--- src/rtl/int_sqrt_unrolled_pkg.sv ---
//------------------------------------------------------------------------------
// fpu_int_pkg : shared types and helpers for the integer square-root engine.
// Revision    : 1.0
//------------------------------------------------------------------------------
`default_nettype none

package fpu_int_pkg;

    typedef enum logic [1:0] {
        IDLE = 2'd0,
        RUN  = 2'd1,
        FIX  = 2'd2,
        DONE = 2'd3
    } sqrt_state_t;

    // Radicand bits consumed per root digit.
    localparam int SQRT_PAIR_W = 2;

    function automatic int sqrt_iter(input int width, input int unroll);
        return width / (2 * unroll);
    endfunction

    // LSB index of the most significant radicand bit pair.
    function automatic int sqrt_lead_pair_lo(input int width);
        return width - SQRT_PAIR_W;
    endfunction

endpackage

`default_nettype wire

--- src/rtl/int_sqrt_unrolled_nr_step.sv ---
//------------------------------------------------------------------------------
// sqrt_nr_step : one combinational non-restoring square-root digit step.
// Revision     : 1.0
//------------------------------------------------------------------------------
`default_nettype none

module sqrt_nr_step #(
    parameter int QW = 12
) (
    input  logic [QW+1:0] i_r,
    input  logic [QW-1:0] i_q,
    input  logic [1:0]    i_pair,
    output logic [QW+1:0] o_r,
    output logic [QW-1:0] o_q
);

    logic [QW+1:0] w_shift;
    logic          w_neg;

    assign w_shift = {i_r[QW-1:0], i_pair};
    assign w_neg   = i_r[QW+1];

    // A negative partial remainder is repaired by adding instead of subtracting.
    assign o_r = w_neg ? (w_shift + {i_q, 2'b11}) : (w_shift - {i_q, 2'b01});
    assign o_q = {i_q[QW-2:0], ~o_r[QW+1]};

endmodule

`default_nettype wire

--- src/rtl/int_sqrt_unrolled.sv ---
//------------------------------------------------------------------------------
// int_sqrt_unrolled : iterative non-restoring integer square root resolving
//                     UNROLL root bits per clock, valid/ready on both sides.
// Revision          : 1.0
//------------------------------------------------------------------------------
`default_nettype none

module int_sqrt_unrolled
    import fpu_int_pkg::*;
#(
    parameter int WIDTH  = 24,
    parameter int UNROLL = 1
) (
    input  logic                 clk_i,
    input  logic                 reset_i,
    input  logic                 in_valid_i,
    output logic                 in_ready_o,
    input  logic [WIDTH-1:0]     n_i,
    input  logic                 flush_i,
    output logic                 out_valid_o,
    input  logic                 out_ready_i,
    output logic [WIDTH/2-1:0]   q_o,
    output logic [WIDTH/2:0]     r_o,
    output logic                 busy_o
);

    localparam int QW      = WIDTH / 2;
    localparam int ITER    = sqrt_iter(WIDTH, UNROLL);
    localparam int CNT_W   = (ITER > 1) ? $clog2(ITER) : 1;
    localparam int LEAD_LO = sqrt_lead_pair_lo(WIDTH);
    localparam int SHIFT   = SQRT_PAIR_W * UNROLL;

    generate
        if (((WIDTH % 2) != 0) || (WIDTH < 4) || ((QW % UNROLL) != 0)) begin : g_param_check
            $error("int_sqrt_unrolled: WIDTH must be even and >= 4, UNROLL must divide WIDTH/2");
        end
    endgenerate

    sqrt_state_t      r_state;
    sqrt_state_t      w_state_nxt;

    logic [WIDTH-1:0] r_rad;
    logic [QW+1:0]    r_r;
    logic [QW-1:0]    r_q;
    logic [CNT_W-1:0] r_cnt;
    logic [QW-1:0]    r_q_out;
    logic [QW:0]      r_r_out;
    logic             r_out_valid;

    logic [QW+1:0]    w_r [UNROLL+1];
    logic [QW-1:0]    w_q [UNROLL+1];
    logic [QW+1:0]    w_r_fixed;

    assign w_r[0] = r_r;
    assign w_q[0] = r_q;

    generate
        for (genvar j = 0; j < UNROLL; j++) begin : g_step
            sqrt_nr_step #(
                .QW(QW)
            ) u_step (
                .i_r   (w_r[j]),
                .i_q   (w_q[j]),
                .i_pair(r_rad[LEAD_LO - SQRT_PAIR_W*j +: SQRT_PAIR_W]),
                .o_r   (w_r[j+1]),
                .o_q   (w_q[j+1])
            );
        end
    endgenerate

    // Final correction brings a negative remainder back into [0, 2q].
    assign w_r_fixed = r_r[QW+1] ? (r_r + {1'b0, r_q, 1'b1}) : r_r;

    always_ff @(posedge clk_i or negedge reset_i) begin
        if (!reset_i) begin
            r_state <= IDLE;
        end else begin
            r_state <= w_state_nxt;
        end
    end

    always_comb begin
        w_state_nxt = r_state;
        case (r_state)
            IDLE:    if (in_valid_i)        w_state_nxt = RUN;
            RUN:     if (r_cnt == '0)       w_state_nxt = FIX;
            FIX:                            w_state_nxt = DONE;
            DONE:    if (out_ready_i)       w_state_nxt = IDLE;
            default:                        w_state_nxt = IDLE;
        endcase
        if (flush_i) begin
            w_state_nxt = IDLE;
        end
    end

    always_ff @(posedge clk_i or negedge reset_i) begin
        if (!reset_i) begin
            r_rad       <= '0;
            r_r         <= '0;
            r_q         <= '0;
            r_cnt       <= '0;
            r_q_out     <= '0;
            r_r_out     <= '0;
            r_out_valid <= 1'b0;
        end else if (flush_i) begin
            r_cnt       <= '0;
            r_out_valid <= 1'b0;
        end else begin
            case (r_state)
                IDLE: begin
                    if (in_valid_i) begin
                        r_rad <= n_i;
                        r_r   <= '0;
                        r_q   <= '0;
                        r_cnt <= CNT_W'(ITER - 1);
                    end
                end
                RUN: begin
                    r_rad <= r_rad << SHIFT;
                    r_r   <= w_r[UNROLL];
                    r_q   <= w_q[UNROLL];
                    if (r_cnt != '0) begin
                        r_cnt <= r_cnt - 1'b1;
                    end
                end
                FIX: begin
                    r_r         <= w_r_fixed;
                    r_q_out     <= r_q;
                    r_r_out     <= w_r_fixed[QW:0];
                    r_out_valid <= 1'b1;
                end
                DONE: begin
                    if (out_ready_i) begin
                        r_out_valid <= 1'b0;
                    end
                end
                default: begin
                    r_out_valid <= 1'b0;
                end
            endcase
        end
    end

    assign in_ready_o  = (r_state == IDLE);
    assign busy_o      = (r_state != IDLE);
    assign out_valid_o = r_out_valid;
    assign q_o         = r_q_out;
    assign r_o         = r_r_out;

endmodule

`default_nettype wire

--- config.mk ---
export PLATFORM = asap7
export DESIGN_NAME = int_sqrt_unrolled
export DESIGN_NICKNAME = d
export VERILOG_FILES = /design/src/rtl/int_sqrt_unrolled_pkg.sv /design/src/rtl/int_sqrt_unrolled_nr_step.sv /design/src/rtl/int_sqrt_unrolled.sv
export SDC_FILE = /design/constraint.sdc
export NUM_CORES = 1
export LEC_CHECK = 0
export ABC_AREA = 1
export ABC_CLOCK_PERIOD_IN_PS = 590
export BUFFER_PORTS_ARGS = -buffer_cell BUFx2_ASAP7_75t_R
export CAP_MARGIN = 25
export CORE_MARGIN = 1
export CORE_UTILIZATION = 40
export CORNER = WC
export DETAILED_ROUTE_END_ITERATION = 8
export SYNTH_ARGS = -nofsm -noshare
export SYNTH_HDL_FRONTEND = slang
export SYNTH_SLANG_ARGS = --single-unit
--- constraint.sdc ---
# times in ps, capacitances in fF
create_clock -name clk_i -period 590 [get_ports clk_i]
set_input_delay 0 -clock clk_i [delete_from_list [all_inputs] [get_ports clk_i]]
set_output_delay 0 -clock clk_i [all_outputs]
set_load 1 [all_outputs]
Word level (Yosys, flattened, before mapping)
Index checks and enable logic that the tools add are counted.
{ "word_totals": {"regBits": 82, "inputBits": 29, "output_inout_bits": 28, "elab_cells": 56} }
{ "op_classes": {"n_addsub": 4, "n_eq_ne": 8, "n_mux": 20, "n_bitwise": 2, "reduce_logical": 14} }
{ "op_table": {"columns": ["cell", "n"], "rows": [
  ["one-hot mux 24 bit (2 select lines)", 1],
  ["2-to-1 mux 14 bit", 3],
  ["one-hot mux 14 bit (3 select lines)", 1],
  ["2-to-1 mux 24 bit", 1],
  ["one-hot mux 12 bit (2 select lines)", 1],
  ["adder 14 x 13 -> 14 bit", 1],
  ["adder 14 bit", 1],
  ["subtractor 14 bit", 1],
  ["2-to-1 mux 12 bit", 1],
  ["2-to-1 mux 4 bit", 3],
  ["AND reduction 3 bit", 4],
  ["!= test 3 bit (second input constant)", 3],
  ["nonzero test 3 bit", 3],
  ["2-to-1 mux 2 bit", 4],
  ["one-hot mux 2 bit (4 select lines)", 1],
  ["one-hot mux 4 bit (2 select lines)", 1],
  ["== test 2 bit (second input constant)", 2],
  ["zero test 4 bit", 1],
  ["AND reduction 2 bit", 2],
  ["nonzero test 2 bit", 2],
  ["nonzero test 4 bit", 1],
  ["subtractor 4 x 1 -> 4 bit (second input constant)", 1],
  ["!= test 3 x 2 -> 1 bit (second input constant)", 1],
  ["== test 2 x 1 -> 1 bit (second input constant)", 1],
  ["5 further kinds", 7]
]} }

Depth between registers and ports, before layout
Gate-level depths: netlist of run 1.
{ "depth": {"depth_word": 4, "depth_mapped": 13} }

Modules after synthesis
From an unflattened synthesis of run 1, not the netlist that was laid out.
{ "unflattened": {"cells_unflattened": 693, "area_unflattened_um2": 89.477} }
{ "by_module_without_submodules": {"columns": ["mod", "n_inst", "cells_per_inst", "area_per_inst_um2", "seq_area_each_um2"], "rows": [
  ["int_sqrt_unrolled", 1, 542, 73.221, 31.085],
  ["sqrt_nr_step", 1, 151, 16.257, 0.000]
]} }

Least setup slack after synthesis of run 1
OpenSTA, ideal clock, no wires.
{ "synth_path": {"path_type": "register -> register", "startpoint": "register r_r[0]", "endpoint": "register r_r[8]", "t_arrival_ps": 497.3, "t_required_ps": 553.2, "path_slack_ps": 55.9, "stages_incl_launch_ff": 12, "path_cell_list": "DFFASRHQNx1 INVx1 FAx1 INVx1 NAND2x1 AOI21x1 NAND2x1 NAND2x1 OR2x2 AO21x1 AND2x2 AOI21x1"} }
{ "synth_via": {"elab_chain_len": 3, "word_cells_on_any_way": 6, "classes_between": "add/sub (3); mux (3)"} }
{ "synth_lines": {"columns": ["item", "line_no", "source"], "rows": [
  ["start: declaration", "int_sqrt_unrolled.sv:43", "logic [QW+1:0] r_r;"],
  ["start signal: assignment", "int_sqrt_unrolled.sv:120", "r_r <= w_r[UNROLL];"],
  ["start signal: assignment", "int_sqrt_unrolled.sv:127", "r_r <= w_r_fixed;"],
  ["adder 14 x 13 -> 14 bit (tied with other cells)", "int_sqrt_unrolled.sv:72", "assign w_r_fixed = r_r[QW+1] ? (r_r + {1'b0, r_q, 1'b1}) : r_r;"],
  ["2-to-1 mux 14 bit, on equally long branches", "int_sqrt_unrolled.sv:72, int_sqrt_unrolled_nr_step.sv:24", null],
  ["one-hot mux 14 bit (3 select lines) (*)", "int_sqrt_unrolled.sv:109", "case (r_state)"]
]} }
Mark *: on every way between the ends. The rest lies on a longest branch, timed or not.
A chain may end at the register's enable or synchronous reset.

Worst setup path after layout of run 1
{ "layout_path": {"startpoint": "register r_r[1]", "endpoint": "register r_r[8]"} }
Same word-level chain as after synthesis.

==> results of run 1 <==
-- flip-flops by register name, indices dropped and copies added, names as in the netlist --
| signal | cells |
|---|---|
| out_valid_o | 1 |
| q_o | 12 |
| r_cnt | 4 |
| r_o | 13 |
| r_q | 12 |
| r_r | 14 |
| r_rad | 24 |
| r_state | 2 |
-- metal layers --
layer	GRT usage, %	up-vias
M1	-	2682
M6	0	0
M4	1.87	37
M3	17.1	282
M2	19.0	3858
M7	0	-
M5	1.54	0
-- critical path, delay by kind of cell, from the launching register on --
kind / cells / cell delay (ps)
flip-flops: 1 / 111
AO/OA/AOI/OAI: 3 / 87
buffers and inverters: 2 / 89
adder cells (fa/ha/maj): 1 / 64
AND/OR/NAND/NOR: 5 / 165
-- final timing paths --
kind	end	depth (start not counted)	slack [ps]	startpoint
worst max-delay path	r_r[8]	11	46	r_r[1]
worst min-delay path	r_rad[13]	5	5	reset_i
worst max register to register	r_r[8]	11	46	r_r[1]
worst min register to register	r_o[7]	1	82	r_o[7]
max in group asynchronous	r_o[11]	5	524	reset_i
min in group clk_i	r_rad[3]	5	6	n_i[3]
-- cells by family (layout without fill, tap and decap cells) --
family | Yosys count | after routing | synth area share (%)
XOR/XNOR | 44 | 44 | 7.56
adder cells (fa/ha/maj) | 3 | 3 | 0.573
flip-flops | 82 | 82 | 33.0
AO/OA/AOI/OAI | 238 | 238 | 27.5
buffers and inverters | 162 | 277 | 9.57
AND/OR/NAND/NOR | 214 | 214 | 21.8
other | 1 | 82 | 0.0464
-- layout make-up --
cell class,count,area [um^2],share of cell area (%)
multi-input combinational,499,54.0,48.8
inverter,118,5.21,4.70
clock inverter,7,1.91,1.73
tap,112,3.27,2.95
sequential,82,31.1,28.1
timing repair buffer,143,10.7,9.65
tie,82,3.59,3.24
clock buffer,9,0.919,0.830
-- stage by stage --
stage               setup WS [ps]  std cells  power [mW]  utilization (%)
finish                       46.1       1052        1.03             47.9
global route                 20.4       1052        1.07             47.9
CTS                          47.8       1045        1.03             47.7
detailed placement           56.2        967       0.934             44.5
global placement             63.3        967       0.932             44.5
floorplan                    55.9        825       0.860                -
-- power breakdown --
part,leakage (nW),internal [mW],total (mW),switching (mW)
clock network,31.7,0.0306,0.0890,0.0583
logic,815,0.302,0.694,0.391
registers,180,0.186,0.243,0.0575
-- cell usage in the layout, fill, tap and decap left out, types with 2 or more instances in the layout --
cell type     Yosys  final
FAx1              2      2
OAI22x1           5      5
OA211x2           8      8
NOR2x1           68     68
AOI21x1          57     57
OAI21x1          34     34
OR2x2             2      2
BUFx2            35    138
NAND2x1          79     79
NOR2x2            4      4
NAND3x1           8      8
XOR2x2           32     32
XNOR2x2           8      8
INVx1           116    116
AO32x1            2      2
NOR3x1            6      6
BUFx4             0     10
DFFASRHQNx1      82     82
AO21x1           66     66
AOI22x1           3      3
AO22x1           16     16
OR3x1             3      3
AND2x2           13     13
OA21x2           43     43
CKINVDCx6p67      0      2
AND3x1           22     22
OA22x2            2      2
NAND2x2           9      9
XOR2x1            3      3
TIEHIx1           1     82
==> results_dict.tcl, run 1 <==
set metrics [dict create \
    initial_core_util_pct 40.8 \
    hold_violations 0 \
    drive_gt1_share_pct 30.1 \
    post-dp-hpwl_mm 1.51 \
    whs_ps 5.01 \
    leakagePower_nw 1030 \
    seq_area_frac_synth_pct 33.0 \
    cts_setup_buffers 0 \
    clk_pin_slew_worst_paths_ps 49 \
    grt_pass1_wl_mm 3.15 \
    viasPerCell 6.52 \
    wl_per_cell_um 1.89 \
    grt.overflow.total 0 \
    critPathArrivalTime_ps 617 \
    crit_path_max_incr_delay_ps 111 \
    wl_m2_um 811 \
    fin_skew_ps 10.5 \
    core_um2 231 \
    cp_max_fo 6 \
    crit_slowest_cell "DFFASRHQNx1" \
    grtUsageTotal_pct 8.15 \
    port_buffers 56 \
    finalMaxSlewViolations 0 \
    min_path_type "in -> async" \
    netlist.area_leader.share_pct 33.0 \
    ios 57 \
    row_count 56 \
    status "complete, no violations" \
    rsz0062_at_grt "false" \
    h-tree-depth 3 \
    synth_top_flop_cell "DFFASRHQNx1" \
    finalCritPeriodShare_pct 92.2 \
    synth_common_cells "INVx1 (116), DFFASRHQNx1 (82), NAND2x1 (79), NOR2x1 (68), AO21x1 (66)" \
    nFillCells 1245 \
    fmax_mhz 1840 \
    cts_sinks 82 \
    min_period_ps 544 \
    wl_m3_mm 1.01 \
    tightest_slew_ps 220 \
    ant_nets 0 \
    drc_errors 0 \
    power_density_nw_per_um2 9270 \
    setup-violations-final 0 \
    design_area_um2 111 \
    place_congestion 0.593 \
    nets 966 \
    start_kind "flip-flop" \
    ys_warn_count 1 \
    first_global_vias 6362 \
    vias 6859 \
    die_w_um 17.3 \
    synthesis.area_um2 94.2 \
    slew_headroom_pct 31.3 \
    top_layer "M5" \
    detailroute.wirelength.m4_um 133 \
    placed_cell_area_um2 103 \
    cts_buffers 9 \
    synth_area_leader_cell "DFFASRHQNx1" \
    die_h_um 17.3 \
    synth.avg_cell_area_um2 0.127 \
    synthCells 744 \
    maxCapViolCount 0 \
    final.setup.tns_ps 0 \
    synth-seq-cells 82 \
    cts-hold-fix-buffers 62 \
    die-area_um2 301 \
    cp-end-kind "flip-flop" \
    worstPathRequired_ps 663 \
    synthArstFlopShare_pct 100 \
    yosys-top-cells-area "DFFASRHQNx1 (33%), NAND2x1 (7.3%), AOI21x1 (7.1%)" \
    cts.path.max_buffers 2 \
    drt-initial-drc-count 110 \
    yosysMostFrequentCell "INVx1" \
    path_class "reg -> reg" \
    antenna_cells 0 \
    tritoncts "done" \
    grt_max_degree 58 \
    synth_cell_types 39 \
    syn_to_final_growth_pct 17.5 \
    wirelength_mm 1.99 \
    firstDrtPassIters 4 \
    insertion_delay_ps 101 \
    root_buffer "BUFx4" \
    max-vdd-ir-drop_uv 2550 \
    crit_path_frequent_cell "NAND2x1" \
    crit_chain "INVx1, FAx1, INVx1, NAND2x1, AOI21x1, NAND2x1, NAND2x1, OR2x2, AO21x1, AND2x2, AOI21x1" \
]
No activity file was read; power rests on OpenSTA's default activity.
==> inputs of run 2 (changes only) <==
Settings changed: CTS_BUF_LIST set to BUFx8_ASAP7_75t_R.
==> run 2 against run 1 <==
  * Sequential power is essentially flat
  * Wire length decreased by 1.6%
  * Sequential share of layout area is 0.43 points higher
  * Critical path depth did not move
  * Power is 1.5% higher
  * Combinational power is 0.9% lower
  * Largest power group unchanged
==> results_dict.tcl, run 2 (synthesis results as in run 1) <==
set metrics [dict create \
    worstRegToRegCells 11 \
    first_global_vias 6238 \
    finalWorstSetupSlack_ps 47.4 \
    grt_max_degree 58 \
    crit_slowest_cell "DFFASRHQNx1" \
    ant_nets 0 \
    crit_chain "INVx1, FAx1, INVx1, NAND2x1, AOI21x1, NAND2x1, NAND2x1, OR2x2, AO21x1, AND2x2, AOI21x1" \
    cp_top_family "simple AND/OR/NAND/NOR gates" \
    switching_share_pct 48.5 \
    cts.path.max_buffers 2 \
    r2r-end "r_r[8]" \
    setup-violations-final 0 \
    min-delay-start "n_i[2]" \
    max-vdd-ir-drop_uv 2460 \
    die-area_um2 301 \
    place_congestion 0.593 \
    cts_setup_buffers 0 \
    min_period_ps 543 \
    layout_common_cells "INVx1 (116), BUFx2 (106), DFFASRHQNx1 (82), TIEHIx1 (82), NAND2x1 (79)" \
    leakagePower_nw 1010 \
    r2r_start "r_r[1]" \
    hold_end "r_rad[2]" \
    insertion_delay_ps 82 \
    cp-end-kind "flip-flop" \
    die_h_um 17.3 \
    h-tree-depth 3 \
    rsz0062_at_grt "false" \
    worstPathRequired_ps 642 \
    placed_cell_area_um2 103 \
    design_area_um2 109 \
    fin_skew_ps 7.37 \
    whs_ps 3.04 \
    grtUsageTotal_pct 8.11 \
    die_w_um 17.3 \
    tightest_slew_ps 220 \
    crit_buf_inv 2 \
    largest_register "r_rad" \
    crit_path_max_incr_delay_ps 105 \
    fmax_mhz 1840 \
    clkPwrFrac_pct 10.4 \
    grt_pass1_wl_mm 3.12 \
    tritoncts "done" \
    vias 6689 \
    start_kind "flip-flop" \
    row_count 56 \
    final_common_cell "INVx1" \
    drc_errors 0 \
    syn_to_final_growth_pct 15.8 \
    total_power_mw 1.04 \
    cts_sinks 82 \
    finalCritPeriodShare_pct 92.0 \
    reg2reg_slack_ps 47 \
    cts_buffers 9 \
    drive_gt1_share_pct 27.6 \
    drt-initial-drc-count 97 \
    instances_no_fill 1020 \
    clk_pin_slew_worst_paths_ps 29 \
    path_depth 11 \
    min_path_type "in -> reg" \
    core_um2 231 \
    hold_depth 4 \
    hold_violations 0 \
    switching_power_uw 506 \
    finalMaxSlewViolations 0 \
    crit_path_frequent_cell "NAND2x1" \
    p_comb_share_pct 66.1 \
    slew_headroom_pct 31.3 \
    viasPerCell 6.56 \
    final.setup.tns_ps 0 \
    port_buffers 56 \
    ios 57 \
    fin_util_pct 47.2 \
    status "complete, no violations" \
    nets 934 \
    critPathArrivalTime_ps 594 \
    path_class "reg -> reg" \
    root_buffer "BUFx8" \
    post-dp-hpwl_mm 1.51 \
    seq_power_share_pct 23.5 \
    maxCapViolCount 0 \
    wl_per_cell_um 1.92 \
    p_int_uw 535 \
    initial_core_util_pct 40.8 \
    cp_max_fo 6 \
    place_inst 967 \
    largest_register_ffs 24 \
    power_density_nw_per_um2 9550 \
    antenna_cells 0 \
    grt.overflow.total 0 \
    wirelength_mm 1.96 \
    firstDrtPassIters 3 \
    dp_slack_ps 56.2 \
]
[run 2: cell count changes in the layout (fill, tap and decap cells not counted)]
cell / previous run / this run
BUFx2: 138 / 106
BUFx4: 10 / 1
BUFx8: 1 / 10
[run 2: timing repair]
item | in CTS | in global routing
hold buffers | 36 | 1
endpoints found under the setup margin | 0 | 0
hold endpoints to repair | 91 | 1
[run 2: layer usage]
layer / track usage (%) / vias to the layer above / routed length [um]
M3: 16.8 / 262 / 988
M1: - / 2618 / -
M4: 1.97 / 35 / 124
M7: 0 / - / 0
M5: 1.79 / 0 / 33
M6: 0 / 0 / 0
M2: 18.9 / 3774 / 812
[run 2: cell type report]
cell class                      count  area (um^2)
Fill cell                        1251          122
Multi-Input combinational cell    499         54.0
Sequential cell                    82         31.1
Timing Repair Buffer              111         8.35
Inverter                          118         5.21
Tie cell                           82         3.59
Tap cell                          112         3.27
Clock inverter                      7         1.91
Clock buffer                        9         1.57
[run 2: worst register-to-register path: cells and delay by family, from the launching register on]
kind,cells,stage delay [ps]
AND/OR/NAND/NOR,5,166
flip-flops,1,105
buffers and inverters,2,90
AO/OA/AOI/OAI,3,88
adder cells (fa/ha/maj),1,65
[run 2: power by group through the flow]
stage,clock [mW],sequential (mW),combinational [mW]
6_report,0.109,0.244,0.688
5_1_grt,0.115,0.249,0.727
4_1_cts,0.111,0.245,0.692
3_5_place_dp,0,0.247,0.686
3_3_place_gp,0,0.247,0.685
2_1_floorplan,0,0.221,0.639
[run 2: how the worst max path moves through the flow]
stage	endpoint	slack, ps	from
floorplan	r_r[8]	56	r_r[0]
global placement	r_r[8]	63	r_r[1]
detailed placement	r_r[8]	56	r_r[1]
CTS	r_r[8]	51	r_r[1]
global route	r_r[8]	25	r_r[1]
finish	r_r[8]	47	r_r[1]
